Note: the PDK is modified. The flow below ran on ASAP7 with modified .lib files, in which the cells' delays, pin capacitances and power were randomly rescaled. The results are therefore not those of the original ASAP7. The other PDK files (.lef, .gds, wire RC) are unchanged.

--- src/rtl/player_motion_ctrl.sv ---
// Player sprite controller: jump arc, clamped walking, airborne flag and sprite-table word.
// Optional feature macro: PLAYER_DOUBLE_JUMP_EN (one extra jump while airborne).
module player_motion_ctrl #(
    parameter int unsigned START_X   = 80,
    parameter int unsigned GROUND_Y  = 350,
    parameter int unsigned MIN_Y     = 32,
    parameter int unsigned X_MIN     = 0,
    parameter int unsigned X_MAX     = 608,
    parameter int unsigned H_PERIOD  = 400000,
    parameter int unsigned T_START   = 100000,
    parameter int unsigned T_STEP    = 10000,
    parameter int unsigned T_MAX     = 800000,
    parameter int unsigned T_TERM    = 250000,
    parameter int unsigned TW        = 20,
    parameter logic [4:0]  SPRITE_ID = 5'b10000
) (
    input  logic        clk,
    input  logic        reset,
    input  logic        up,
    input  logic        left,
    input  logic        right,
    input  logic        game_over,
    output logic [9:0]  pos_x,
    output logic [9:0]  pos_y,
    output logic        airborne,
    output logic [31:0] dina,
    output logic [2:0]  addr
);

    localparam int unsigned PW = 10;
    localparam int unsigned HW = (H_PERIOD > 1) ? $clog2(H_PERIOD) : 1;

    typedef enum logic [1:0] {
        ST_GROUND = 2'd0,
        ST_RISE   = 2'd1,
        ST_FALL   = 2'd2
    } state_e;

    state_e        state_q, state_d;
    logic [PW-1:0] x_q, x_d;
    logic [PW-1:0] y_q, y_d;
    logic [TW-1:0] timer_q, timer_d;
    logic [TW-1:0] period_q, period_d;
    logic [HW-1:0] h_cnt_q, h_cnt_d;
    logic          up_q;
    logic          airborne_q, airborne_d;
    logic          up_edge;
    logic [TW-1:0] fall_period;
    logic [2:0]    row_c, col_c;
`ifdef PLAYER_DOUBLE_JUMP_EN
    logic          dj_used_q, dj_used_d;
`endif

    assign up_edge = up & ~up_q;

    always_ff @(posedge clk or posedge reset) begin
        if (reset) begin
            state_q    <= ST_GROUND;
            x_q        <= PW'(START_X);
            y_q        <= PW'(GROUND_Y);
            timer_q    <= '0;
            period_q   <= '0;
            h_cnt_q    <= '0;
            up_q       <= 1'b0;
            airborne_q <= 1'b0;
        end else begin
            state_q    <= state_d;
            x_q        <= x_d;
            y_q        <= y_d;
            timer_q    <= timer_d;
            period_q   <= period_d;
            h_cnt_q    <= h_cnt_d;
            up_q       <= up;
            airborne_q <= airborne_d;
        end
    end

`ifdef PLAYER_DOUBLE_JUMP_EN
    always_ff @(posedge clk or posedge reset) begin
        if (reset) begin
            dj_used_q <= 1'b0;
        end else begin
            dj_used_q <= dj_used_d;
        end
    end
`endif

    // Horizontal walk: one step per H_PERIOD cycles while exactly one direction is held.
    always_comb begin
        h_cnt_d = h_cnt_q;
        x_d     = x_q;
        if (!game_over) begin
            if (left ^ right) begin
                if (h_cnt_q == HW'(H_PERIOD - 1)) begin
                    h_cnt_d = '0;
                    if (right && (x_q < PW'(X_MAX))) begin
                        x_d = x_q + PW'(1);
                    end else if (left && (x_q > PW'(X_MIN))) begin
                        x_d = x_q - PW'(1);
                    end
                end else begin
                    h_cnt_d = h_cnt_q + HW'(1);
                end
            end else begin
                h_cnt_d = '0;
            end
        end
    end

    // Vertical arc: a step fires when the timer has counted down to zero.
    always_comb begin
        state_d     = state_q;
        y_d         = y_q;
        timer_d     = timer_q;
        period_d    = period_q;
        fall_period = period_q;
`ifdef PLAYER_DOUBLE_JUMP_EN
        dj_used_d   = dj_used_q;
`endif
        if (!game_over) begin
            case (state_q)
                ST_GROUND: begin
                    if (up_edge) begin
                        state_d  = ST_RISE;
                        period_d = TW'(T_START);
                        timer_d  = TW'(T_START);
                    end
                end
                ST_RISE: begin
                    if (timer_q != '0) begin
                        timer_d = timer_q - TW'(1);
                    end else begin
                        if (y_q > PW'(MIN_Y)) begin
                            y_d = y_q - PW'(1);
                        end
                        if (period_q <= TW'(T_MAX)) begin
                            period_d = period_q + TW'(T_STEP);
                            timer_d  = period_q + TW'(T_STEP);
                        end else begin
                            state_d  = ST_FALL;
                            period_d = TW'(T_MAX);
                            timer_d  = TW'(T_MAX);
                        end
                    end
                end
                ST_FALL: begin
                    if (timer_q != '0) begin
                        timer_d = timer_q - TW'(1);
                    end else if (({1'b0, y_q} + 11'd1) >= 11'(GROUND_Y)) begin
                        y_d     = PW'(GROUND_Y);
                        state_d = ST_GROUND;
                        timer_d = '0;
`ifdef PLAYER_DOUBLE_JUMP_EN
                        dj_used_d = 1'b0;
`endif
                    end else begin
                        y_d = y_q + PW'(1);
                        if (period_q > TW'(T_TERM)) begin
                            fall_period = period_q - TW'(T_STEP);
                        end
                        period_d = fall_period;
                        timer_d  = fall_period;
                    end
                end
                default: begin
                    state_d = ST_GROUND;
                end
            endcase
`ifdef PLAYER_DOUBLE_JUMP_EN
            // The extra jump overrides whatever step fires in the same cycle.
            if (up_edge && (state_q != ST_GROUND) && !dj_used_q) begin
                state_d   = ST_RISE;
                period_d  = TW'(T_START);
                timer_d   = TW'(T_START);
                dj_used_d = 1'b1;
            end
`endif
        end
        airborne_d = (state_d != ST_GROUND);
    end

    // Sprite frame selection; the freeze pose wins over the arc pose.
    always_comb begin
        row_c = 3'd0;
        col_c = 3'd0;
        if (game_over) begin
            row_c = 3'd1;
        end else if (state_q == ST_RISE) begin
            col_c = 3'd1;
        end else if (state_q == ST_FALL) begin
            row_c = 3'd1;
            col_c = 3'd1;
        end
    end

    assign pos_x    = x_q;
    assign pos_y    = y_q;
    assign airborne = airborne_q;
    assign dina     = {SPRITE_ID, 1'b0, x_q, y_q, row_c, col_c};
    assign addr     = 3'd0;

endmodule

--- config.mk ---
export PLATFORM = asap7
export DESIGN_NAME = player_motion_ctrl
export DESIGN_NICKNAME = d
export VERILOG_FILES = /design/src/rtl/player_motion_ctrl.sv
export SDC_FILE = /design/constraint.sdc
export NUM_CORES = 1
export LEC_CHECK = 0
export BUFFER_PORTS_ARGS = -buffer_cell BUFx2_ASAP7_75t_R
export CORE_ASPECT_RATIO = 0.8
export CORE_MARGIN = 2
export CORE_UTILIZATION = 25
export CORNER = WC
export DETAILED_ROUTE_END_ITERATION = 8
export HOLD_SLACK_MARGIN = 8.0
export PLACE_DENSITY = 0.41
export SYNTH_ARGS = -nofsm -noshare
export SYNTH_HDL_FRONTEND = slang
export SYNTH_SLANG_ARGS = --single-unit
export TNS_END_PERCENT = 10
export WC_NLDM_LIB_FILES = /design/modified/asap7sc7p5t_AO_RVT_SS_nldm_211120.lib /design/modified/asap7sc7p5t_INVBUF_RVT_SS_nldm_220122.lib /design/modified/asap7sc7p5t_OA_RVT_SS_nldm_211120.lib /design/modified/asap7sc7p5t_SIMPLE_RVT_SS_nldm_211120.lib /design/modified/asap7sc7p5t_SEQ_RVT_SS_nldm_220123.lib
--- constraint.sdc ---
# times in ps, capacitances in fF
create_clock -name clk -period 1270 [get_ports clk]
set_clock_uncertainty 5 [all_clocks]
set_input_delay 0 -clock clk [delete_from_list [all_inputs] [get_ports clk]]
set_output_delay 0 -clock clk [all_outputs]
set_load 1 [all_outputs]
--- asap7_excerpts/config.mk ---
# From asap7/config.mk (excerpt)
# A value set with ?= is a default, which the design's own settings replace.
export DONT_USE_CELLS          = *x1p*_ASAP7* *xp*_ASAP7*
export DONT_USE_CELLS          += SDF* ICG*
export MIN_ROUTING_LAYER       ?= M2
export MIN_CLK_ROUTING_LAYER   ?= M4
export MAX_ROUTING_LAYER       ?= M7
--- asap7_excerpts/tech.lef ---
# From asap7/lef/asap7_tech_1x_201209.lef (excerpt)
LAYER M2
  TYPE ROUTING ;
  DIRECTION HORIZONTAL ;
  WIDTH 0.018 ;
  PITCH 0.045 0.036 ;
END M2
LAYER M3
  TYPE ROUTING ;
  DIRECTION VERTICAL ;
  PITCH 0.036 ;
  WIDTH 0.018 ;
END M3
LAYER M4
  TYPE ROUTING ;
  DIRECTION HORIZONTAL ;
  PITCH 0.048 ;
  WIDTH 0.024 ;
END M4
LAYER M5
  TYPE ROUTING ;
  DIRECTION VERTICAL ;
  PITCH 0.048 ;
  WIDTH 0.024 ;
END M5
LAYER M6
  TYPE ROUTING ;
  DIRECTION HORIZONTAL ;
  PITCH 0.064 ;
  WIDTH 0.032 ;
END M6
LAYER M7
  TYPE ROUTING ;
  DIRECTION VERTICAL ;
  PITCH 0.064 ;
  WIDTH 0.032 ;
  TYPE ROUTING ;
  DIRECTION VERTICAL ;
END M7
# From asap7/lef/asap7sc7p5t_28_R_1x_220121a.lef (excerpt)
SITE asap7sc7p5t
  CLASS CORE ;
  SIZE 0.054 BY 0.270 ;
END asap7sc7p5t
--- asap7_excerpts/setRC.tcl ---
# From asap7/setRC.tcl (excerpt)
# kohm/um and fF/um, for estimates until the routed wires are extracted.
set_layer_rc -layer M2 -resistance 4.62311E-02 -capacitance 1.84542E-01
set_layer_rc -layer M3 -resistance 3.63251E-02 -capacitance 1.53955E-01
set_layer_rc -layer M4 -resistance 2.03083E-02 -capacitance 1.89434E-01
set_layer_rc -layer M5 -resistance 1.93005E-02 -capacitance 1.71593E-01
set_layer_rc -layer M6 -resistance 1.18619E-02 -capacitance 1.76146E-01
set_layer_rc -layer M7 -resistance 1.25311E-02 -capacitance 1.47030E-01
set_wire_rc -signal -resistance 3.23151E-02 -capacitance 1.73323E-01
set_wire_rc -clock -resistance 5.13971E-02 -capacitance 1.44549E-01
--- asap7_excerpts/modified/cells.lib ---
/* Modified .lib (not the original ASAP7 values) */
/* An excerpt, not the whole library; the values are the modified ones that the flow read. It holds,
   for a selection of cell families, the type with the most total area after synthesis (run 1). Some
   cells of the worst setup path after synthesis (run 1) are included. Some of that path's arcs have
   their delay table, with only the index points near the path's slews and loads. Of an arc's
   conditions, only those that set its delay on the path are kept. The other tables are samples, cut
   to their first index points. Units and nominal conditions, the same in each file, are given once.
   Everything else is left out. */
/* /design/modified/asap7sc7p5t_AO_RVT_SS_nldm_211120.lib (modified) */
library (asap7sc7p5t_AO_RVT_SS_nldm_211120) {
  delay_model : table_lookup;
  capacitive_load_unit (1,ff);
  leakage_power_unit : "1pW";
  time_unit : "1ps";
  voltage_unit : "1V";
  input_threshold_pct_fall : 50;
  input_threshold_pct_rise : 50;
  nom_voltage : 0.63;
  output_threshold_pct_fall : 50;
  output_threshold_pct_rise : 50;
  slew_lower_threshold_pct_fall : 10;
  slew_lower_threshold_pct_rise : 10;
  slew_upper_threshold_pct_fall : 90;
  slew_upper_threshold_pct_rise : 90;
  lu_table_template (delay_template_7x7_x1) {
    variable_1 : input_net_transition;
    variable_2 : total_output_net_capacitance;
  }
  power_lut_template (power_template_7x7_x1) {
    variable_1 : input_transition_time;
    variable_2 : total_output_net_capacitance;
  }
  cell (AO21x1_ASAP7_75t_R) {
    area : 0.08748;
    leakage_power () {
      value : 1324.32;
    }
    pin (Y) {
      direction : output;
      function : "(A1 * A2) + (B)";
      max_capacitance : 46.08;
      timing () {
        related_pin : "A1";
        timing_sense : positive_unate;
        timing_type : combinational;
        cell_rise (delay_template_7x7_x1) {
          index_1 ("5, 10, 20");
          index_2 ("0.72, 1.44, 2.88");
          values ( \
            "27.474, 33.3203, 44.0915", \
            "28.88, 34.7297, 45.4993", \
            "31.5992, 37.4108, 48.184" \
          );
        }
      }
      internal_power () {
        related_pin : "B";
        when : "(!A1 * !A2)";
        rise_power (power_template_7x7_x1) {
          index_1 ("5, 10");
          index_2 ("0.72, 1.44");
          values ( \
            "0.104035, 0.107448", \
            "0.101021, 0.104566" \
          );
        }
      }
    }
    pin (A1) {
      direction : input;
      capacitance : 0.632842;
      rise_capacitance : 0.632842;
      fall_capacitance : 0.623684;
    }
    pin (A2) {
      direction : input;
      capacitance : 0.64975;
      rise_capacitance : 0.649457;
      fall_capacitance : 0.64975;
    }
    pin (B) {
      direction : input;
      capacitance : 0.650843;
      rise_capacitance : 0.646169;
      fall_capacitance : 0.650843;
    }
  }
}
/* /design/modified/asap7sc7p5t_INVBUF_RVT_SS_nldm_220122.lib (modified) */
library (asap7sc7p5t_INVBUF_RVT_SS_nldm_211120) {
  lu_table_template (delay_template_7x7_x1) {
    variable_1 : input_net_transition;
    variable_2 : total_output_net_capacitance;
  }
  power_lut_template (power_template_7x7_x1) {
    variable_1 : input_transition_time;
    variable_2 : total_output_net_capacitance;
  }
  cell (BUFx2_ASAP7_75t_R) {
    area : 0.0729;
    leakage_power () {
      value : 2300.8;
    }
    pin (Y) {
      direction : output;
      function : "A";
      max_capacitance : 92.16;
      timing () {
        related_pin : "A";
        timing_sense : positive_unate;
        timing_type : combinational;
        cell_rise (delay_template_7x7_x1) {
          index_1 ("80, 160, 320");
          index_2 ("5.76, 11.52");
          values ( \
            "80.7843, 105.143", \
            "99.5627, 124.068", \
            "125.893, 150.075" \
          );
        }
      }
      internal_power () {
        related_pin : "A";
        rise_power (power_template_7x7_x1) {
          index_1 ("5, 10, 20");
          index_2 ("1.44, 2.88");
          values ( \
            "0.0944845, 0.098788", \
            "0.0931783, 0.0973376", \
            "0.0903044, 0.093829" \
          );
        }
      }
    }
    pin (A) {
      direction : input;
      capacitance : 0.49637;
      rise_capacitance : 0.49637;
      fall_capacitance : 0.496248;
    }
  }
  cell (INVx1_ASAP7_75t_R) {
    area : 0.04374;
    leakage_power () {
      value : 1159.74;
    }
    pin (Y) {
      direction : output;
      function : "!A";
      max_capacitance : 46.08;
      timing () {
        related_pin : "A";
        timing_sense : negative_unate;
        timing_type : combinational;
        cell_rise (delay_template_7x7_x1) {
          index_1 ("20, 40, 80, 160, 320");
          index_2 ("0.72, 1.44, 2.88, 5.76");
          values ( \
            "15.21, 20.0288, 29.3156, 47.7034", \
            "20.1677, 26.8262, 36.9058, 55.3468", \
            "26.7299, 36.0015, 49.924, 70.5385", \
            "35.0102, 47.861, 67.3146, 96.2208", \
            "45.5214, 63.2034, 89.6068, 130.32" \
          );
        }
      }
    }
    pin (A) {
      direction : input;
      capacitance : 0.839211;
      rise_capacitance : 0.839211;
      fall_capacitance : 0.838262;
    }
  }
}
/* /design/modified/asap7sc7p5t_OA_RVT_SS_nldm_211120.lib (modified) */
library (asap7sc7p5t_OA_RVT_SS_nldm_211120) {
  lu_table_template (delay_template_7x7_x1) {
    variable_1 : input_net_transition;
    variable_2 : total_output_net_capacitance;
  }
  cell (OA21x2_ASAP7_75t_R) {
    area : 0.10206;
    leakage_power () {
      value : 1921.67;
    }
    pin (Y) {
      direction : output;
      function : "(A1 * B) + (A2 * B)";
      max_capacitance : 92.16;
    }
    pin (A1) {
      direction : input;
      capacitance : 0.641256;
      rise_capacitance : 0.635414;
      fall_capacitance : 0.641256;
    }
    pin (A2) {
      direction : input;
      capacitance : 0.678655;
      rise_capacitance : 0.678655;
      fall_capacitance : 0.677681;
    }
    pin (B) {
      direction : input;
      capacitance : 0.66451;
      rise_capacitance : 0.66451;
      fall_capacitance : 0.656934;
    }
  }
  cell (OAI21x1_ASAP7_75t_R) {
    area : 0.11664;
    pin (Y) {
      direction : output;
      function : "(!A1 * !A2) + (!B)";
      max_capacitance : 46.08;
      timing () {
        related_pin : "A2";
        timing_sense : negative_unate;
        timing_type : combinational;
        cell_rise (delay_template_7x7_x1) {
          index_1 ("10, 20, 40, 80");
          index_2 ("2.88, 5.76, 11.52");
          values ( \
            "35.6323, 57.1953, 100.196", \
            "38.6088, 60.2821, 103.348", \
            "44.6894, 66.2496, 109.342", \
            "54.9108, 78.2753, 121.43" \
          );
        }
      }
    }
    pin (A1) {
      direction : input;
      capacitance : 1.2853;
      rise_capacitance : 1.2853;
      fall_capacitance : 1.2731;
    }
    pin (A2) {
      direction : input;
      capacitance : 1.09296;
      rise_capacitance : 1.09296;
      fall_capacitance : 1.09062;
    }
    pin (B) {
      direction : input;
      capacitance : 1.45945;
      rise_capacitance : 1.4583;
      fall_capacitance : 1.45945;
    }
  }
}
/* /design/modified/asap7sc7p5t_SIMPLE_RVT_SS_nldm_211120.lib (modified) */
library (asap7sc7p5t_SIMPLE_RVT_SS_nldm_211120) {
  lu_table_template (delay_template_7x7_x1) {
    variable_1 : input_net_transition;
    variable_2 : total_output_net_capacitance;
  }
  cell (AND3x1_ASAP7_75t_R) {
    area : 0.08748;
    leakage_power () {
      value : 1311.79;
    }
    pin (Y) {
      direction : output;
      function : "(A * B * C)";
      max_capacitance : 46.08;
      timing () {
        related_pin : "A";
        timing_sense : positive_unate;
        timing_type : combinational;
        cell_rise (delay_template_7x7_x1) {
          index_1 ("5, 10, 20");
          index_2 ("0.72, 1.44, 2.88");
          values ( \
            "39.1592, 46.2829, 58.6413", \
            "40.6374, 47.719, 60.1128", \
            "44.0256, 51.1281, 63.5131" \
          );
        }
      }
    }
    pin (A) {
      direction : input;
      capacitance : 0.592561;
      rise_capacitance : 0.59081;
      fall_capacitance : 0.592561;
    }
    pin (B) {
      direction : input;
      capacitance : 0.552024;
      rise_capacitance : 0.552024;
      fall_capacitance : 0.542143;
    }
    pin (C) {
      direction : input;
      capacitance : 0.55117;
      rise_capacitance : 0.55117;
      fall_capacitance : 0.53938;
    }
  }
  cell (FAx1_ASAP7_75t_R) {
    area : 0.20412;
    leakage_power () {
      value : 3908.74;
    }
    pin (CON) {
      direction : output;
      function : "(!A * !B) + (!A * !CI) + (!B * !CI)";
      max_capacitance : 46.08;
      timing () {
        related_pin : "CI";
        timing_sense : negative_unate;
        timing_type : combinational;
        when : "(A * !B)";
        cell_fall (delay_template_7x7_x1) {
          index_1 ("20, 40, 80, 160, 320");
          index_2 ("0.72, 1.44, 2.88, 5.76");
          values ( \
            "36.0779, 45.4817, 64.1896, 101.057", \
            "45.9359, 55.4748, 73.7477, 111.146", \
            "60.7344, 73.1677, 94.3514, 131.342", \
            "80.1712, 97.8485, 126.053, 171.423", \
            "106.288, 129.419, 168.921, 230.243" \
          );
        }
      }
    }
    pin (SN) {
      direction : output;
      function : "(A * B * !CI) + (A * !B * CI) + (!A * B * CI) + (!A * !B * !CI)";
      max_capacitance : 46.08;
    }
    pin (A) {
      direction : input;
      capacitance : 2.52213;
      rise_capacitance : 2.52213;
      fall_capacitance : 2.51718;
    }
    pin (B) {
      direction : input;
      capacitance : 2.75965;
      rise_capacitance : 2.75813;
      fall_capacitance : 2.75965;
    }
    pin (CI) {
      direction : input;
      capacitance : 2.09415;
      rise_capacitance : 2.08725;
      fall_capacitance : 2.09415;
    }
  }
  cell (NAND2x1_ASAP7_75t_R) {
    area : 0.08748;
    leakage_power () {
      value : 1611.44;
    }
    pin (Y) {
      direction : output;
      function : "(!A) + (!B)";
      max_capacitance : 46.08;
      timing () {
        related_pin : "A";
        timing_sense : negative_unate;
        timing_type : combinational;
        cell_rise (delay_template_7x7_x1) {
          index_1 ("5, 10");
          index_2 ("0.72, 1.44, 2.88");
          values ( \
            "24.7578, 32.6081, 47.978", \
            "27.4772, 35.395, 50.8287" \
          );
        }
      }
    }
    pin (A) {
      direction : input;
      capacitance : 1.23012;
      rise_capacitance : 1.23012;
      fall_capacitance : 1.18692;
    }
    pin (B) {
      direction : input;
      capacitance : 1.22951;
      rise_capacitance : 1.22939;
      fall_capacitance : 1.22951;
    }
  }
  cell (NOR2x1_ASAP7_75t_R) {
    area : 0.08748;
    leakage_power () {
      value : 2299.3;
    }
    pin (Y) {
      direction : output;
      function : "(!A * !B)";
      max_capacitance : 46.08;
      timing () {
        related_pin : "A";
        timing_sense : negative_unate;
        timing_type : combinational;
        cell_rise (delay_template_7x7_x1) {
          index_1 ("5, 10, 20");
          index_2 ("0.72, 1.44");
          values ( \
            "15.3392, 20.4543", \
            "17.1345, 22.2875", \
            "20.2424, 25.434" \
          );
        }
      }
    }
    pin (A) {
      direction : input;
      capacitance : 1.22227;
      rise_capacitance : 1.18702;
      fall_capacitance : 1.22227;
    }
    pin (B) {
      direction : input;
      capacitance : 1.24235;
      rise_capacitance : 1.24235;
      fall_capacitance : 1.24011;
    }
  }
  cell (OR3x1_ASAP7_75t_R) {
    area : 0.08748;
    leakage_power () {
      value : 1586.3;
    }
    pin (Y) {
      direction : output;
      function : "(A) + (B) + (C)";
      max_capacitance : 46.08;
    }
    pin (A) {
      direction : input;
      capacitance : 0.587622;
      rise_capacitance : 0.587622;
      fall_capacitance : 0.58683;
    }
    pin (B) {
      direction : input;
      capacitance : 0.546666;
      rise_capacitance : 0.539611;
      fall_capacitance : 0.546666;
    }
    pin (C) {
      direction : input;
      capacitance : 0.547224;
      rise_capacitance : 0.537664;
      fall_capacitance : 0.547224;
    }
  }
  cell (OR5x1_ASAP7_75t_R) {
    area : 0.11664;
    pin (Y) {
      direction : output;
      function : "(A) + (B) + (C) + (D) + (E)";
      max_capacitance : 46.08;
      timing () {
        related_pin : "E";
        timing_sense : positive_unate;
        timing_type : combinational;
        cell_fall (delay_template_7x7_x1) {
          index_1 ("20, 40, 80");
          index_2 ("0.72, 1.44");
          values ( \
            "80.3476, 88.0662", \
            "83.7084, 91.423", \
            "89.3502, 97.0356" \
          );
        }
      }
    }
    pin (A) {
      direction : input;
      capacitance : 0.516872;
      rise_capacitance : 0.516872;
      fall_capacitance : 0.514644;
    }
    pin (B) {
      direction : input;
      capacitance : 0.465171;
      rise_capacitance : 0.458498;
      fall_capacitance : 0.465171;
    }
    pin (C) {
      direction : input;
      capacitance : 0.463518;
      rise_capacitance : 0.454831;
      fall_capacitance : 0.463518;
    }
    pin (D) {
      direction : input;
      capacitance : 0.464887;
      rise_capacitance : 0.454656;
      fall_capacitance : 0.464887;
    }
    pin (E) {
      direction : input;
      capacitance : 0.504687;
      rise_capacitance : 0.493397;
      fall_capacitance : 0.504687;
    }
  }
  cell (TIEHIx1_ASAP7_75t_R) {
    area : 0.04374;
    leakage_power () {
      value : 1.54607;
    }
    pin (H) {
      direction : output;
      function : "1";
    }
  }
  cell (XNOR2x2_ASAP7_75t_R) {
    area : 0.16038;
    leakage_power () {
      value : 3771.95;
    }
    pin (Y) {
      direction : output;
      function : "(A * B) + (!A * !B)";
      max_capacitance : 92.16;
      timing () {
        related_pin : "B";
        timing_sense : positive_unate;
        timing_type : combinational;
        when : "A";
        cell_rise (delay_template_7x7_x1) {
          index_1 ("10, 20, 40");
          index_2 ("1.44, 2.88, 5.76");
          values ( \
            "45.5263, 53.5572, 67.4376", \
            "49.914, 57.9259, 71.7933", \
            "59.218, 67.1813, 81.0528" \
          );
        }
      }
    }
    pin (A) {
      direction : input;
      capacitance : 1.26307;
      rise_capacitance : 1.26193;
      fall_capacitance : 1.26307;
    }
    pin (B) {
      direction : input;
      capacitance : 1.20231;
      rise_capacitance : 1.20231;
      fall_capacitance : 1.08311;
    }
  }
}
/* /design/modified/asap7sc7p5t_SEQ_RVT_SS_nldm_220123.lib (modified) */
library (asap7sc7p5t_SEQ_RVT_SS_nldm_220123) {
  lu_table_template (delay_template_7x7) {
    variable_1 : input_net_transition;
    variable_2 : total_output_net_capacitance;
  }
  power_lut_template (passive_power_template_7x1) {
    variable_1 : input_transition_time;
  }
  cell (DFFASRHQNx1_ASAP7_75t_R) {
    area : 0.37908;
    leakage_power () {
      value : 4284.7;
    }
    pin (QN) {
      direction : output;
      function : "IQN";
      max_capacitance : 46.08;
      timing () {
        related_pin : "CLK";
        timing_sense : non_unate;
        timing_type : rising_edge;
        cell_fall (delay_template_7x7) {
          index_1 ("5, 10, 20");
          index_2 ("2.88, 5.76");
          values ( \
            "142.335, 170.488", \
            "144.877, 173.012", \
            "149.923, 178.07" \
          );
        }
      }
    }
    pin (CLK) {
      direction : input;
      capacitance : 0.468701;
      rise_capacitance : 0.468701;
      fall_capacitance : 0.468068;
      internal_power () {
        when : "(!D * !RESETN * !SETN * !QN)";
        rise_power (passive_power_template_7x1) {
          index_1 ("5, 10");
          values ( \
            "0.214391, 0.212803" \
          );
        }
      }
    }
    pin (D) {
      direction : input;
      capacitance : 0.570036;
      rise_capacitance : 0.570036;
      fall_capacitance : 0.563428;
    }
    pin (RESETN) {
      direction : input;
      capacitance : 0.760347;
      rise_capacitance : 0.760347;
      fall_capacitance : 0.757151;
    }
    pin (SETN) {
      direction : input;
      capacitance : 1.10852;
      rise_capacitance : 1.10852;
      fall_capacitance : 1.10797;
    }
    ff (IQN,IQNN) {
      clear : "!SETN";
      clocked_on : "CLK";
      next_state : "!D";
      preset : "!RESETN";
    }
  }
}
(results with the modified .lib)
==> Word-level counts from Yosys, hierarchy flattened <==
Cells that the tools add are included.
{ "totals": {"regBits": 83, "inputBits": 6, "output_inout_bits": 56, "elab_cells": 79} }
{ "op_classes": {"n_addsub": 9, "magnitude_cmp": 6, "eq_ne": 8, "mux": 32, "n_bitwise": 4, "reduce_logical": 12} }
{ "ops": {"columns": ["cell", "count"], "rows": [
  ["2-to-1 mux 20 bit", 9],
  ["one-hot mux 20 bit (3 select lines)", 2],
  ["2-to-1 mux 10 bit", 6],
  ["2-to-1 mux 19 bit", 2],
  ["adder 10 x 1 -> 10 bit (second input constant)", 2],
  ["adder 20 x 14 -> 20 bit (second input constant)", 1],
  ["> comparator 20 x 18 -> 1 bit (second input constant)", 1],
  ["less-or-equal comparator 20 bit (second input constant)", 1],
  ["one-hot mux 10 bit (2 select lines)", 1],
  ["nonzero test 20 bit", 1],
  ["subtractor 10 x 1 -> 10 bit (second input constant)", 2],
  ["subtractor 20 x 1 -> 20 bit (second input constant)", 1],
  ["subtractor 20 x 14 -> 20 bit (second input constant)", 1],
  ["adder 19 x 1 -> 19 bit (second input constant)", 1],
  ["equality test 19 bit (second input constant)", 1],
  ["2-to-1 mux 2 bit", 6],
  ["adder 10 x 1 -> 11 bit (second input constant)", 1],
  ["greater-or-equal comparator 11 x 9 -> 1 bit (second input constant)", 1],
  ["> comparator 10 x 1 -> 1 bit (second input constant)", 1],
  ["> comparator 10 x 6 -> 1 bit (second input constant)", 1],
  ["< comparator 10 bit (second input constant)", 1],
  ["inequality test 2 bit (second input constant)", 5],
  ["one-hot mux 2 bit (3 select lines)", 1],
  ["AND reduction 6 bit", 1],
  ["13 further kinds", 21]
]} }

==> Depth between registers and ports, before layout <==
Gate-level depths: netlist (run 1).
{ "logic_depth": {"depth_word": 7, "depth_mapped": 12, "mapped_depth_nobuf": 10} }

==> Worst setup path before layout (run 1) <==
OpenSTA, ideal clock, no wires.
{ "synth_path": {"path_kind": "reg2reg", "start": "reg x_q[8], in the netlist pos_x[8]", "end": "reg x_q[9], in the netlist pos_x[9]", "setup_ps": 50.2, "arrival_time_ps": 900.7, "required_time_ps": 1214.8, "setup_slack_ps": 314.0, "path_stages_with_launch": 12, "n_path_buf": 1, "synth_period_minus_slack_ps": 956.0, "cell_sequence": "DFFASRHQNx1 OA211x2 OAI21x1 BUFx2 FAx1 INVx1 FAx1 OR4x1 OR5x1 INVx1 OA21x2 XNOR2x2"} }
{ "synth_via": {"elab_chain_cells": 4, "word_cells_on_any_way": 10, "classes_between": "2 x add/sub; 2 x order compare; 2 x mux; 4 x reduce/logical"} }
{ "synth_lines": {"columns": ["item", "line", "text"], "rows": [
  ["start: declaration", "40", "logic [PW-1:0] x_q, x_d;"],
  ["start signal: assignment", "59", "x_q <= PW'(START_X);"],
  ["< comparator 10 bit / > comparator 10 x 1 -> 1 bit (equally long branches)", "96, 98", null],
  ["logical AND 1 bit (on tied branches)", "96, 98", null],
  ["nonzero test 2 bit (no source line)", null, null],
  ["AND reduction 4 bit (no source line)", null, null]
]} }
Several ways; a longest one is shown, not always the timed one. The select of a mux whose other input is x is not followed.
A chain may end at the register's enable or synchronous reset.

==> Worst setup path in the final report (run 1) <==
{ "layout_path": {"start": "reg state_q[1]", "end": "reg timer_q[10]"} }
{ "layout_via": {"elab_chain_cells": 3, "word_cells_on_any_way": 7, "classes_between": "3 x eq/ne; 1 x mux; 3 x reduce/logical"} }
{ "layout_lines": {"columns": ["item", "line", "text"], "rows": [
  ["start: declaration", "39", "state_e state_q, state_d;"],
  ["start signal: assignment", "67", "state_q <= state_d;"],
  ["equality test 2 x 1 -> 1 bit (tied with other cells)", "121", "case (state_q)"],
  ["nonzero test 3 bit (no source line) / inequality test 2 bit (equally long branches)", null, null],
  ["AND reduction 3 bit (no source line)", null, null],
  ["end signal: assignment", "70", "timer_q <= timer_d;"],
  ["end: declaration", "42", "logic [TW-1:0] timer_q, timer_d;"]
]} }
Several ways; a longest one is shown, not always the timed one.

==> Cells and area after synthesis (run 1), for the excerpt's cell types <==
{ "synth_cells_by_type": {"columns": ["cell", "count", "total_area_um2"], "rows": [
  ["DFFASRHQNx1", 83, 31.464],
  ["BUFx2", 77, 5.613],
  ["AO21x1", 58, 5.074],
  ["XNOR2x2", 28, 4.491],
  ["OA21x2", 37, 3.776],
  ["AND3x1", 43, 3.762],
  ["OAI21x1", 29, 3.383],
  ["NAND2x1", 35, 3.062],
  ["OR3x1", 34, 2.974],
  ["INVx1", 67, 2.931],
  ["NOR2x1", 29, 2.537],
  ["OR5x1", 7, 0.816],
  ["FAx1", 2, 0.408],
  ["TIEHIx1", 1, 0.044],
  ["other types (27)", 202, 23.780],
  ["all cells", 732, 94.114]
]} }

==> Worst setup path after synthesis (run 1), arc by arc <==
OpenSTA, ideal clock, no wires.
{ "synth_path_start": {"path_kind": "reg2reg", "launch_clock_arrival_ps": 0.0} }
{ "synth_arcs": {"columns": ["cell", "pins", "edges", "in_slew_ps", "fanout", "load_fF", "arc_delay_ps", "out_arrival_ps"], "rows": [
  ["DFFASRHQNx1", "CLK -> QN", "rise -> fall", 0.0, 6, 4.02, 151.0, 151.0],
  ["OA211x2", "C -> Y", "fall -> fall", 97.0, 1, 1.09, 102.4, 253.4],
  ["OAI21x1", "A2 -> Y", "fall -> rise", 28.3, 4, 3.06, 42.5, 295.9],
  ["BUFx2", "A -> Y", "rise -> rise", 85.9, 11, 10.10, 100.5, 396.4],
  ["FAx1", "CI -> CON", "rise -> fall", 100.9, 4, 2.38, 94.6, 491.0],
  ["INVx1", "A -> Y", "fall -> rise", 113.5, 1, 2.09, 48.3, 539.3],
  ["FAx1", "CI -> CON", "rise -> fall", 59.3, 5, 3.46, 91.2, 630.4],
  ["OR4x1", "D -> Y", "fall -> fall", 138.7, 2, 1.05, 83.3, 713.8],
  ["OR5x1", "E -> Y", "fall -> fall", 30.6, 1, 0.84, 83.4, 797.2],
  ["INVx1", "A -> Y", "fall -> rise", 31.3, 1, 0.68, 17.7, 814.8],
  ["OA21x2", "A2 -> Y", "rise -> rise", 20.0, 1, 1.20, 39.5, 854.4],
  ["XNOR2x2", "B -> Y", "rise -> rise", 22.8, 1, 0.57, 46.4, 900.7]
]} }
{ "synth_path_end": {"arrival_time_ps": 900.7, "required_time_ps": 1214.8, "setup_slack_ps": 314.0} }

(results with the modified .lib)
==> impl_summary.log, run 1 <==
[metrics] part of the cycle the worst path needs: 0.710
[metrics] crit start category: register
[metrics] number of endpoints failing setup at the final stage: 0
[metrics] overall power: 251 uW
[metrics] DRC errors left: 0
[metrics] Std-Cell Rows: 63
[metrics] overall overflow remaining after global route: 0
[metrics] type of the worst min-delay path: in -> reg
[metrics] total clock buffers created by CTS: 9
[metrics] Floorplan Core Area: 367 sq um
[metrics] Final Net Count: 828
[metrics] static leakage: 1200 nW
[metrics] power density over cell area: 2430 nW/um^2
[metrics] synth warn: 1
[metrics] total I/O pin count: 62
[metrics] top-area cell type share of the netlist area: 0.334
[metrics] worst-case headroom to the max-slew limit: 0.134
[metrics] worst hold slack: 27.4 ps
[metrics] max-slew violation count: 0
[metrics] start-to-end type of the worst setup path: reg -> reg
[metrics] die footprint: 549 sq um
[metrics] Max-cap violations: 0
[metrics] Diodes inserted: 0
[metrics] H-tree levels: 3
[metrics] sequential cell area fraction in the yosys report: 0.334
[metrics] count of buffers added by post-CTS timing repair for setup: 0
[metrics] delay of the slowest critical-path stage: 202 ps
[metrics] top area cells in the synthesized netlist: DFFASRHQNx1_ASAP7_75t_R, BUFx2_ASAP7_75t_R, AO21x1_ASAP7_75t_R, XNOR2x2_ASAP7_75t_R, OA21x2_ASAP7_75t_R
[metrics] GR Layer Usage M2: 0.138
[metrics] effective utilization at floorplan: 0.256
[metrics] number of hold-slack violations in the final timing report: 0
[metrics] number of global-route vias before repair: 6384
[metrics] detailed-route vias per instance: 7.52
[metrics] crit-path cells: INVx1 -> AND2x2 -> NAND2x1 -> AO21x1 -> AND2x2 -> OA211x2 -> AO221x1
[metrics] CTS Root Buffer Type: BUFx8_ASAP7_75t_R
[metrics] Top cell by count, worst path: AND2x2_ASAP7_75t_R
[metrics] Clock Sinks: 83
[metrics] IO buf count: 48
[metrics] most common cell after layout, fill and taps aside: TIEHIx1_ASAP7_75t_R
[metrics] actual transition at the worst max-transition pin: 277 ps
[metrics] average cell area after synthesis: 0.129 sq um
[metrics] required time of the critical path: 1335 ps
[metrics] Syn Std Cell Area: 94.1 sq um
[metrics] async set-or-reset flop fraction in the synthesized netlist: 1.00
[metrics] detailed-route wire length per cell: 2.63 microns
[metrics] Worst-Skew Late Latency: 109 ps
[metrics] number of DRC markers in iteration 0: 181
[metrics] Finished Core Util: 0.282
[metrics] primary flip-flop cell chosen by synthesis mapping: DFFASRHQNx1_ASAP7_75t_R
[metrics] Area Overhead vs Synth: 9.91%
[metrics] RSZ-0062 raised after global routing: false
[metrics] final period demand of the worst path: 902 ps
[metrics] sum of net half-perimeters after detailed placement: 1.77 mm
[metrics] outcome: finished clean
[metrics] die outline height: 21.4 microns
[metrics] post-detailed-route count of antenna-violating nets: 0
[metrics] final routed wirelength across all metal layers: 2.50 mm
[metrics] Setup Total Neg Slack: 0 ps
[metrics] final weighted congestion in routability-driven placement: 0.562
[metrics] post-synthesis register bit count: 83
[metrics] synthesized instance count: 732
[metrics] global-route wire length before repair: 3.78 mm
[metrics] type of element capturing the critical path: register
[metrics] largest net degree at the start of global routing: 54
[metrics] GRT Util Overall: 0.0540
[metrics] most heavily used metal layer in global routing: M2
[metrics] Die Wd: 25.7 microns
[metrics] maximum root-to-sink buffer count: 2
[metrics] Distinct cells, synth: 41
[metrics] worst IR drop on VDD: 0.977 mV
[metrics] vias: 7153
[metrics] clock-pin slew reported for the worst setup and hold paths after clock tree synthesis: 36 ps
[metrics] cts-stage hold buffer count: 10
[metrics] CP Max Fanout: 23
[metrics] TritonCTS clock tree: built
[metrics] cell taking the most area after synthesis: DFFASRHQNx1_ASAP7_75t_R
[metrics] slowest cell on the critical path: DFFASRHQNx1_ASAP7_75t_R
[metrics] share of final-layout standard cells stronger than drive strength 1: 0.278
[metrics] achievable frequency: 1110 MHz
[metrics] grt M3 use: 0.0974
[metrics] Worst EP arrival: 967 ps
[metrics] M4 GRT Util: 0.0189
[metrics] number of detailed-route iterations in the first pass: 4
[metrics] highest-count cells in the layout ignoring fill and taps: TIEHIx1_ASAP7_75t_R, DFFASRHQNx1_ASAP7_75t_R, INVx1_ASAP7_75t_R, AO21x1_ASAP7_75t_R, BUFx2_ASAP7_75t_R
## path summary, 6_finish.rpt
kind	startpoint	slack [ps]	endpoint	cells after the start
max	state_q[1]	368	timer_q[10]	7
min	game_over	27	state_q[0]	4
max reg2reg	state_q[1]	368	timer_q[10]	7
min reg2reg	h_cnt_q[16]	120	h_cnt_q[16]	1
max in group asynchronous	reset	1003	pos_y[3]	7
min in group asynchronous	reset	36	pos_y[8]	6
## sequential cells by signal, summed over array words and instances (netlist names)
| name | cells |
|---|---|
| airborne | 1 |
| period_q | 20 |
| state_q | 2 |
| pos_y | 10 |
| pos_x | 10 |
| h_cnt_q | 19 |
| timer_q | 20 |
| up_q | 1 |
## cell type report
cell class | instances | area (sq um)
fillers | 1717 | 264
multi-input cells | 488 | 52.6
flip-flops and latches | 83 | 31.5
repair buffers | 74 | 5.76
tie cells | 96 | 4.20
well taps | 126 | 3.67
inverters | 68 | 3.03
clock buffers | 13 | 2.48
clock inverters | 3 | 0.219
## kinds of logic (layout without fill, tap and decap cells)
kind of cell / Yosys count / after routing / synth area share
AOI/OAI and AO/OA: 213 / 213 / 0.254
other: 2 / 96 / 0.000930
buffers and inverters: 159 / 158 / 0.106
DFF: 83 / 83 / 0.334
and+or+nand+nor: 238 / 238 / 0.241
xor gates and xnor gates: 35 / 35 / 0.0598
adders and majority gates: 2 / 2 / 0.00434
## report_power, final
| group | internal, mW | total, mW | switching [mW] |
|---|---|---|---|
| Combinational | 0.0559 | 0.112 | 0.0554 |
| Clock | 0.0208 | 0.0464 | 0.0256 |
| Sequential | 0.0667 | 0.0924 | 0.0255 |
| Total | 0.143 | 0.251 | 0.106 |
## through the flow
stage / instance area [sq um] / setup WS [ps] / instances
2_1_floorplan: 98.2 / 314 / 826
3_3_place_gp: 99.9 / 384 / 925
3_5_place_dp: 99.9 / 371 / 925
4_1_cts: 103 / 370 / 951
5_1_grt: 103 / 333 / 951
6_report: 103 / 368 / 951
## routing by layer
layer | routed length [microns] | vias up
M1 | - | 2632
M3 | 1110 | 304
M4 | 165 | 38
M5 | 48 | 0
M7 | 0 | -
M2 | 1180 | 4179
M6 | 0 | 0
## synthesized netlist by cell type (17+ instances only)
cell type	count
AOI21x1_ASAP7_75t_R	18
OAI21x1_ASAP7_75t_R	29
XNOR2x2_ASAP7_75t_R	28
NOR2x1_ASAP7_75t_R	29
OA211x2_ASAP7_75t_R	20
AND2x2_ASAP7_75t_R	30
DFFASRHQNx1_ASAP7_75t_R	83
AND3x1_ASAP7_75t_R	43
INVx1_ASAP7_75t_R	67
OA21x2_ASAP7_75t_R	37
OR3x1_ASAP7_75t_R	34
BUFx2_ASAP7_75t_R	77
AO21x1_ASAP7_75t_R	58
AO221x1_ASAP7_75t_R	17
NAND2x1_ASAP7_75t_R	35
AND4x1_ASAP7_75t_R	24
## critical path, delay by kind of cell, from the launching register on
family,cells,cell delay [ps]
DFF,1,202
buffers and inverters,1,97
and+or+nand+nor,3,364
AOI/OAI and AO/OA,3,186
Note: power is estimated with default switching activity, not from simulation.
==> run 2: changes to the inputs <==
--- a/config.mk
+++ b/config.mk
@@ -12,7 +12,7 @@
 export CORNER = WC
 export DETAILED_ROUTE_END_ITERATION = 8
 export HOLD_SLACK_MARGIN = 8.0
-export PLACE_DENSITY = 0.41
+export PLACE_DENSITY = 0.43
 export SYNTH_ARGS = -nofsm -noshare
 export SYNTH_HDL_FRONTEND = slang
 export SYNTH_SLANG_ARGS = --single-unit
==> constraint.sdc (replaced) <==
# times in ps, capacitances in fF
create_clock -name clk -period 826 [get_ports clk]
set_clock_uncertainty 5 [all_clocks]
set_input_delay 0 -clock clk [delete_from_list [all_inputs] [get_ports clk]]
set_output_delay 0 -clock clk [all_outputs]
set_load 1 [all_outputs]
(results with the modified .lib)
==> impl_summary.log, run 2 (synthesized netlist as in run 1, its figures left out) <==
[metrics] outcome: finished clean
[metrics] achievable frequency: 1290 MHz
[metrics] top routing layer in use: M5
[metrics] number of global-route vias before repair: 6456
[metrics] sum of net half-perimeters after detailed placement: 1.82 mm
[metrics] Final Net Count: 875
[metrics] final period demand of the worst path: 775 ps
[metrics] Clock Sinks: 83
[metrics] post-route non-filler standard cell count: 998
[metrics] post-detailed-route count of antenna-violating nets: 0
[metrics] actual transition at the worst max-transition pin: 243 ps
[metrics] RSZ-0062 raised after global routing: false
[metrics] part of the cycle the worst path needs: 0.938
[metrics] Worst EP arrival: 849 ps
[metrics] Max-cap violations: 0
[metrics] M3 routed WL: 1.11 mm
[metrics] crit start category: register
[metrics] GRT Util Overall: 0.0529
[metrics] final weighted congestion in routability-driven placement: 0.561
[metrics] start-to-end type of the worst setup path: reg -> reg
[metrics] total M4 wirelength after detailed routing: 160 microns
[metrics] global-route wire length before repair: 3.71 mm
[metrics] die footprint: 549 sq um
[metrics] Inst Count DP: 970
[metrics] total I/O pin count: 62
[metrics] Hold Crit Depth: 4
[metrics] overall overflow remaining after global route: 0
[metrics] detailed-route vias per instance: 7.33
[metrics] number of detailed-route iterations in the first pass: 4
[metrics] CTS Root Buffer Type: BUFx8_ASAP7_75t_R
[metrics] DRC errors left: 0
[metrics] max-slew violation count: 0
[metrics] Die Wd: 25.7 microns
[metrics] power density over cell area: 3630 nW/um^2
[metrics] type of element capturing the critical path: register
[metrics] Floorplan Core Area: 367 sq um
[metrics] effective utilization at floorplan: 0.256
[metrics] CP Max Fanout: 3
[metrics] number of endpoints failing setup at the final stage: 0
[metrics] worst-case headroom to the max-slew limit: 0.241
[metrics] final worst setup slack: 51.2 ps
[metrics] vias: 7317
[metrics] clock-pin slew reported for the worst setup and hold paths after clock tree synthesis: 37 ps
[metrics] largest net degree at the start of global routing: 41
[metrics] maximum root-to-sink buffer count: 2
[metrics] share of final-layout standard cells stronger than drive strength 1: 0.317
[metrics] TritonCTS clock tree: built
[metrics] number of DRC markers in iteration 0: 212
[metrics] number of hold-slack violations in the final timing report: 0
[metrics] worst IR drop on VDD: 2.13 mV
[metrics] H-tree levels: 3
[metrics] Worst-Skew Late Latency: 110 ps
[metrics] type of the worst min-delay path: in -> reg
[metrics] registers with the highest flip-flop counts: period_q: 20 flops, timer_q: 20 flops, h_cnt_q: 19 flops
[metrics] reg-to-reg slack, setup: 51 ps
[metrics] Diodes inserted: 0
[metrics] Area Overhead vs Synth: 13.9%
[metrics] highest-count cells in the layout ignoring fill and taps: TIEHIx1_ASAP7_75t_R, DFFASRHQNx1_ASAP7_75t_R, INVx1_ASAP7_75t_R, BUFx2_ASAP7_75t_R, BUFx3_ASAP7_75t_R
[metrics] number of filler cells placed in the layout: 1768
[metrics] length in cells of the worst reg-to-reg path: 10
[metrics] wire length on M2: 1.12 mm
[metrics] detailed-route wire length per cell: 2.44 microns
[metrics] most common cell after layout, fill and taps aside: TIEHIx1_ASAP7_75t_R
[metrics] IO buf count: 48
[metrics] Finished Core Util: 0.292
[metrics] Std-Cell Rows: 63
[metrics] total clock buffers created by CTS: 9
[metrics] required time of the critical path: 900 ps
[metrics] static leakage: 1330 nW
[metrics] pre-CTS setup slack: 51.0 ps
[metrics] die outline height: 21.4 microns
[metrics] final routed wirelength across all metal layers: 2.44 mm
run 2: final cells by class:
type	instances	area, sq um	share of cell area
Tap cell	126	3.67	0.0343
Multi-Input combinational cell	488	52.6	0.491
Timing Repair Buffer	121	9.90	0.0924
Sequential cell	83	31.5	0.294
Tie cell	96	4.20	0.0392
Clock inverter	6	0.467	0.00435
Inverter	68	3.03	0.0283
Clock buffer	10	1.84	0.0171
run 2: repair_timing:
item | CTS | global route
hold buffers | 12 | 0
setup buffers | 0 | 0
hold endpoints to repair | 49 | 0
run 2: final timing paths:
kind,endpoint,startpoint
max reg2reg,pos_x[9],pos_x[8]
max,pos_x[9],pos_x[8]
min in group asynchronous,pos_x[4],reset
min,h_cnt_q[3],left
min reg2reg,timer_q[11],timer_q[11]
max in group asynchronous,pos_y[6],reset
run 2: layer usage:
layer,vias up,track usage
M7,-,0
M6,0,0
M5,0,0.00924
M4,47,0.0177
M3,319,0.0959
M2,4226,0.135
M1,2725,-
run 2: power breakdown:
group	switching [mW]	internal, mW	leakage, nW
combinational	0.103	0.0928	1070
sequential	0.0239	0.103	208
clock	0.0402	0.0252	54.7
run 2: through the flow:
stage                     setup TNS, ps  hold WS, ps  total power [mW]  cell area, sq um
after detailed placement              0         18.9             0.324               104
after floorplan                    -140        -30.8             0.298              98.3
after global routing                  0         25.7             0.405               107
after global placement                0         19.1             0.325               104
after CTS                             0         28.5             0.391               107
final                                 0         31.4             0.389               107
run 2: worst max-delay path, cell delays in order (launching register included):
cell and delay [ps]:
DFFASRHQNx1_ASAP7_75t_R 136, OA211x2_ASAP7_75t_R 88, OAI21x1_ASAP7_75t_R 48, FAx1_ASAP7_75t_R 74, INVx1_ASAP7_75t_R 50, FAx1_ASAP7_75t_R 70
OR4x1_ASAP7_75t_R 81, OR5x1_ASAP7_75t_R 84, INVx1_ASAP7_75t_R 18, OA21x2_ASAP7_75t_R 40, XNOR2x2_ASAP7_75t_R 49
==> run 3: changes to the inputs <==
--- a/config.mk
+++ b/config.mk
@@ -8,11 +8,11 @@
 export BUFFER_PORTS_ARGS = -buffer_cell BUFx2_ASAP7_75t_R
 export CORE_ASPECT_RATIO = 0.8
 export CORE_MARGIN = 2
-export CORE_UTILIZATION = 25
+export CORE_UTILIZATION = 55
 export CORNER = WC
 export DETAILED_ROUTE_END_ITERATION = 8
 export HOLD_SLACK_MARGIN = 8.0
-export PLACE_DENSITY = 0.43
+export PLACE_DENSITY = 0.78
 export SYNTH_ARGS = -nofsm -noshare
 export SYNTH_HDL_FRONTEND = slang
 export SYNTH_SLANG_ARGS = --single-unit
(results with the modified .lib)
==> impl_summary.log, run 3 (synthesized netlist as in run 1, its figures left out) <==
[metrics] final worst setup slack: 42.1 ps
[metrics] reg-to-reg slack, setup: 42 ps
[metrics] type of the worst min-delay path: in -> reg
[metrics] Die Wd: 18.6 microns
[metrics] Max-cap violations: 0
[metrics] post-detailed-route count of antenna-violating nets: 0
[metrics] Inst Count DP: 920
[metrics] number of hold-slack violations in the final timing report: 0
[metrics] number of filler cells placed in the layout: 824
[metrics] achievable frequency: 1280 MHz
[metrics] global-route wire length before repair: 3.47 mm
[metrics] number of global-route vias before repair: 6644
[metrics] outcome: finished clean
[metrics] vias: 7564
[metrics] CP Max Fanout: 4
[metrics] Setup Total Neg Slack: 0 ps
[metrics] total clock buffers created by CTS: 9
[metrics] Area Overhead vs Synth: 11.6%
[metrics] TritonCTS clock tree: built
[metrics] die outline height: 15.7 microns
[metrics] RSZ-0062 raised after global routing: false
[metrics] pre-CTS setup slack: 42.1 ps
[metrics] registers with the highest flip-flop counts: period_q: 20 flops, timer_q: 20 flops, h_cnt_q: 19 flops
[metrics] highest-count cells in the layout ignoring fill and taps: TIEHIx1_ASAP7_75t_R, DFFASRHQNx1_ASAP7_75t_R, INVx1_ASAP7_75t_R, BUFx2_ASAP7_75t_R, AO21x1_ASAP7_75t_R
[metrics] Worst-Skew Late Latency: 134 ps
[metrics] share of final-layout standard cells stronger than drive strength 1: 0.315
[metrics] DRC errors left: 0
[metrics] maximum root-to-sink buffer count: 2
[metrics] Worst EP arrival: 887 ps
[metrics] Final Net Count: 873
[metrics] static leakage: 1300 nW
[metrics] number of DRC markers in iteration 0: 262
[metrics] Floorplan Core Area: 165 sq um
[metrics] Diodes inserted: 0
[metrics] overall overflow remaining after global route: 0
[metrics] number of detailed-route iterations in the first pass: 4
[metrics] final weighted congestion in routability-driven placement: 0.611
[metrics] summed area of non-filler cells in the final layout: 105 sq um
[metrics] post-route non-filler standard cell count: 954
[metrics] number of endpoints failing setup at the final stage: 0
[metrics] detailed-route wire length per cell: 2.31 microns
[metrics] start-to-end type of the worst setup path: reg -> reg
[metrics] crit start category: register
[metrics] most common cell after layout, fill and taps aside: TIEHIx1_ASAP7_75t_R
[metrics] detailed-route vias per instance: 7.93
[metrics] GRT Util Overall: 0.0900
[metrics] type of element capturing the critical path: register
[metrics] count of buffers added by post-CTS timing repair for setup: 0
[metrics] cts-stage hold buffer count: 18
[metrics] clock-pin slew reported for the worst setup and hold paths after clock tree synthesis: 60 ps
[metrics] worst-case headroom to the max-slew limit: 0.169
[metrics] area used by sequential logic in the layout: 31.5 sq um
[metrics] final period demand of the worst path: 784 ps
[metrics] worst IR drop on VDD: 1.80 mV
[metrics] total area of multi-input combinational cells: 52.6 sq um
[metrics] IO buf count: 48
[metrics] Std-Cell Rows: 42
[metrics] max-slew violation count: 0
[metrics] effective utilization at floorplan: 0.571
[metrics] required time of the critical path: 929 ps
[metrics] die footprint: 292 sq um
[metrics] power density over cell area: 3560 nW/um^2
[metrics] CTS Root Buffer Type: BUFx4_ASAP7_75t_R
[metrics] H-tree levels: 3
[metrics] actual transition at the worst max-transition pin: 266 ps
[metrics] standard cell area after detailed placement: 102 sq um
[metrics] part of the cycle the worst path needs: 0.949
[metrics] sum of net half-perimeters after detailed placement: 1.67 mm
[metrics] total I/O pin count: 62
[metrics] largest net degree at the start of global routing: 49
[metrics] final routed wirelength across all metal layers: 2.20 mm
[metrics] Clock Sinks: 83
==> run 3: changes by cell type in the layout (fill, tap and decap cells not counted), moves of 2 or more <==
cell               before  now
BUFx2_ASAP7_75t_R      59   65
BUFx3_ASAP7_75t_R      59   51
BUFx4_ASAP7_75t_R       0    9
BUFx8_ASAP7_75t_R       9    1
INVx2_ASAP7_75t_R       3    1
==> run 3: area by class of cell <==
type,count,area share
multi-input cells,488,0.501
clock buffers,10,0.00986
clock inverters,6,0.00514
flip-flops and latches,83,0.300
tie cells,96,0.0400
well taps,84,0.0233
inverters,68,0.0289
repair buffers,119,0.0921
==> run 3: where the power goes <==
| part | switching [mW] | internal (mW) |
|---|---|---|
| clock | 0.0393 | 0.0146 |
| sequential | 0.0274 | 0.102 |
| combinational | 0.0979 | 0.0915 |
==> run 3: path summary, 6_finish.rpt <==
path	start	to	cells past startpoint
max in group asynchronous	reset	pos_y[3]	8
worst max register to register	pos_x[6]	pos_x[9]	10
min in group asynchronous	reset	pos_y[6]	7
worst min-delay path	right	pos_x[1]	6
worst min register to register	timer_q[11]	timer_q[11]	1
worst max-delay path	pos_x[6]	pos_x[9]	10
==> run 3: through the flow <==
step                      hold WS, ps  total power, mW   util
after floorplan                 -30.8            0.298      -
after global placement           13.1            0.315  0.619
after detailed placement         14.2            0.319  0.619
after CTS                        25.0            0.372  0.637
after global routing             25.8            0.386  0.637
final                            28.7            0.374  0.637
==> run 3: routing by layer <==
layer / global-route usage / vias to the layer above / wire length [microns]
M1: - / 2722 / -
M2: 0.218 / 4078 / 761
M3: 0.173 / 708 / 1040
M4: 0.0300 / 56 / 344
M5: 0.0177 / 0 / 54
M6: 0 / 0 / 0
M7: 0 / - / 0
==> run 3: worst max-delay path, cell delays in order (launching register included) <==
cell,delay (ps)
DFFASRHQNx1_ASAP7_75t_R,141
OA211x2_ASAP7_75t_R,64
OAI21x1_ASAP7_75t_R,33
FAx1_ASAP7_75t_R,80
INVx1_ASAP7_75t_R,50
FAx1_ASAP7_75t_R,76
BUFx3_ASAP7_75t_R,73
AND4x1_ASAP7_75t_R,64
AND5x1_ASAP7_75t_R,77
OA21x2_ASAP7_75t_R,45
XNOR2x2_ASAP7_75t_R,49
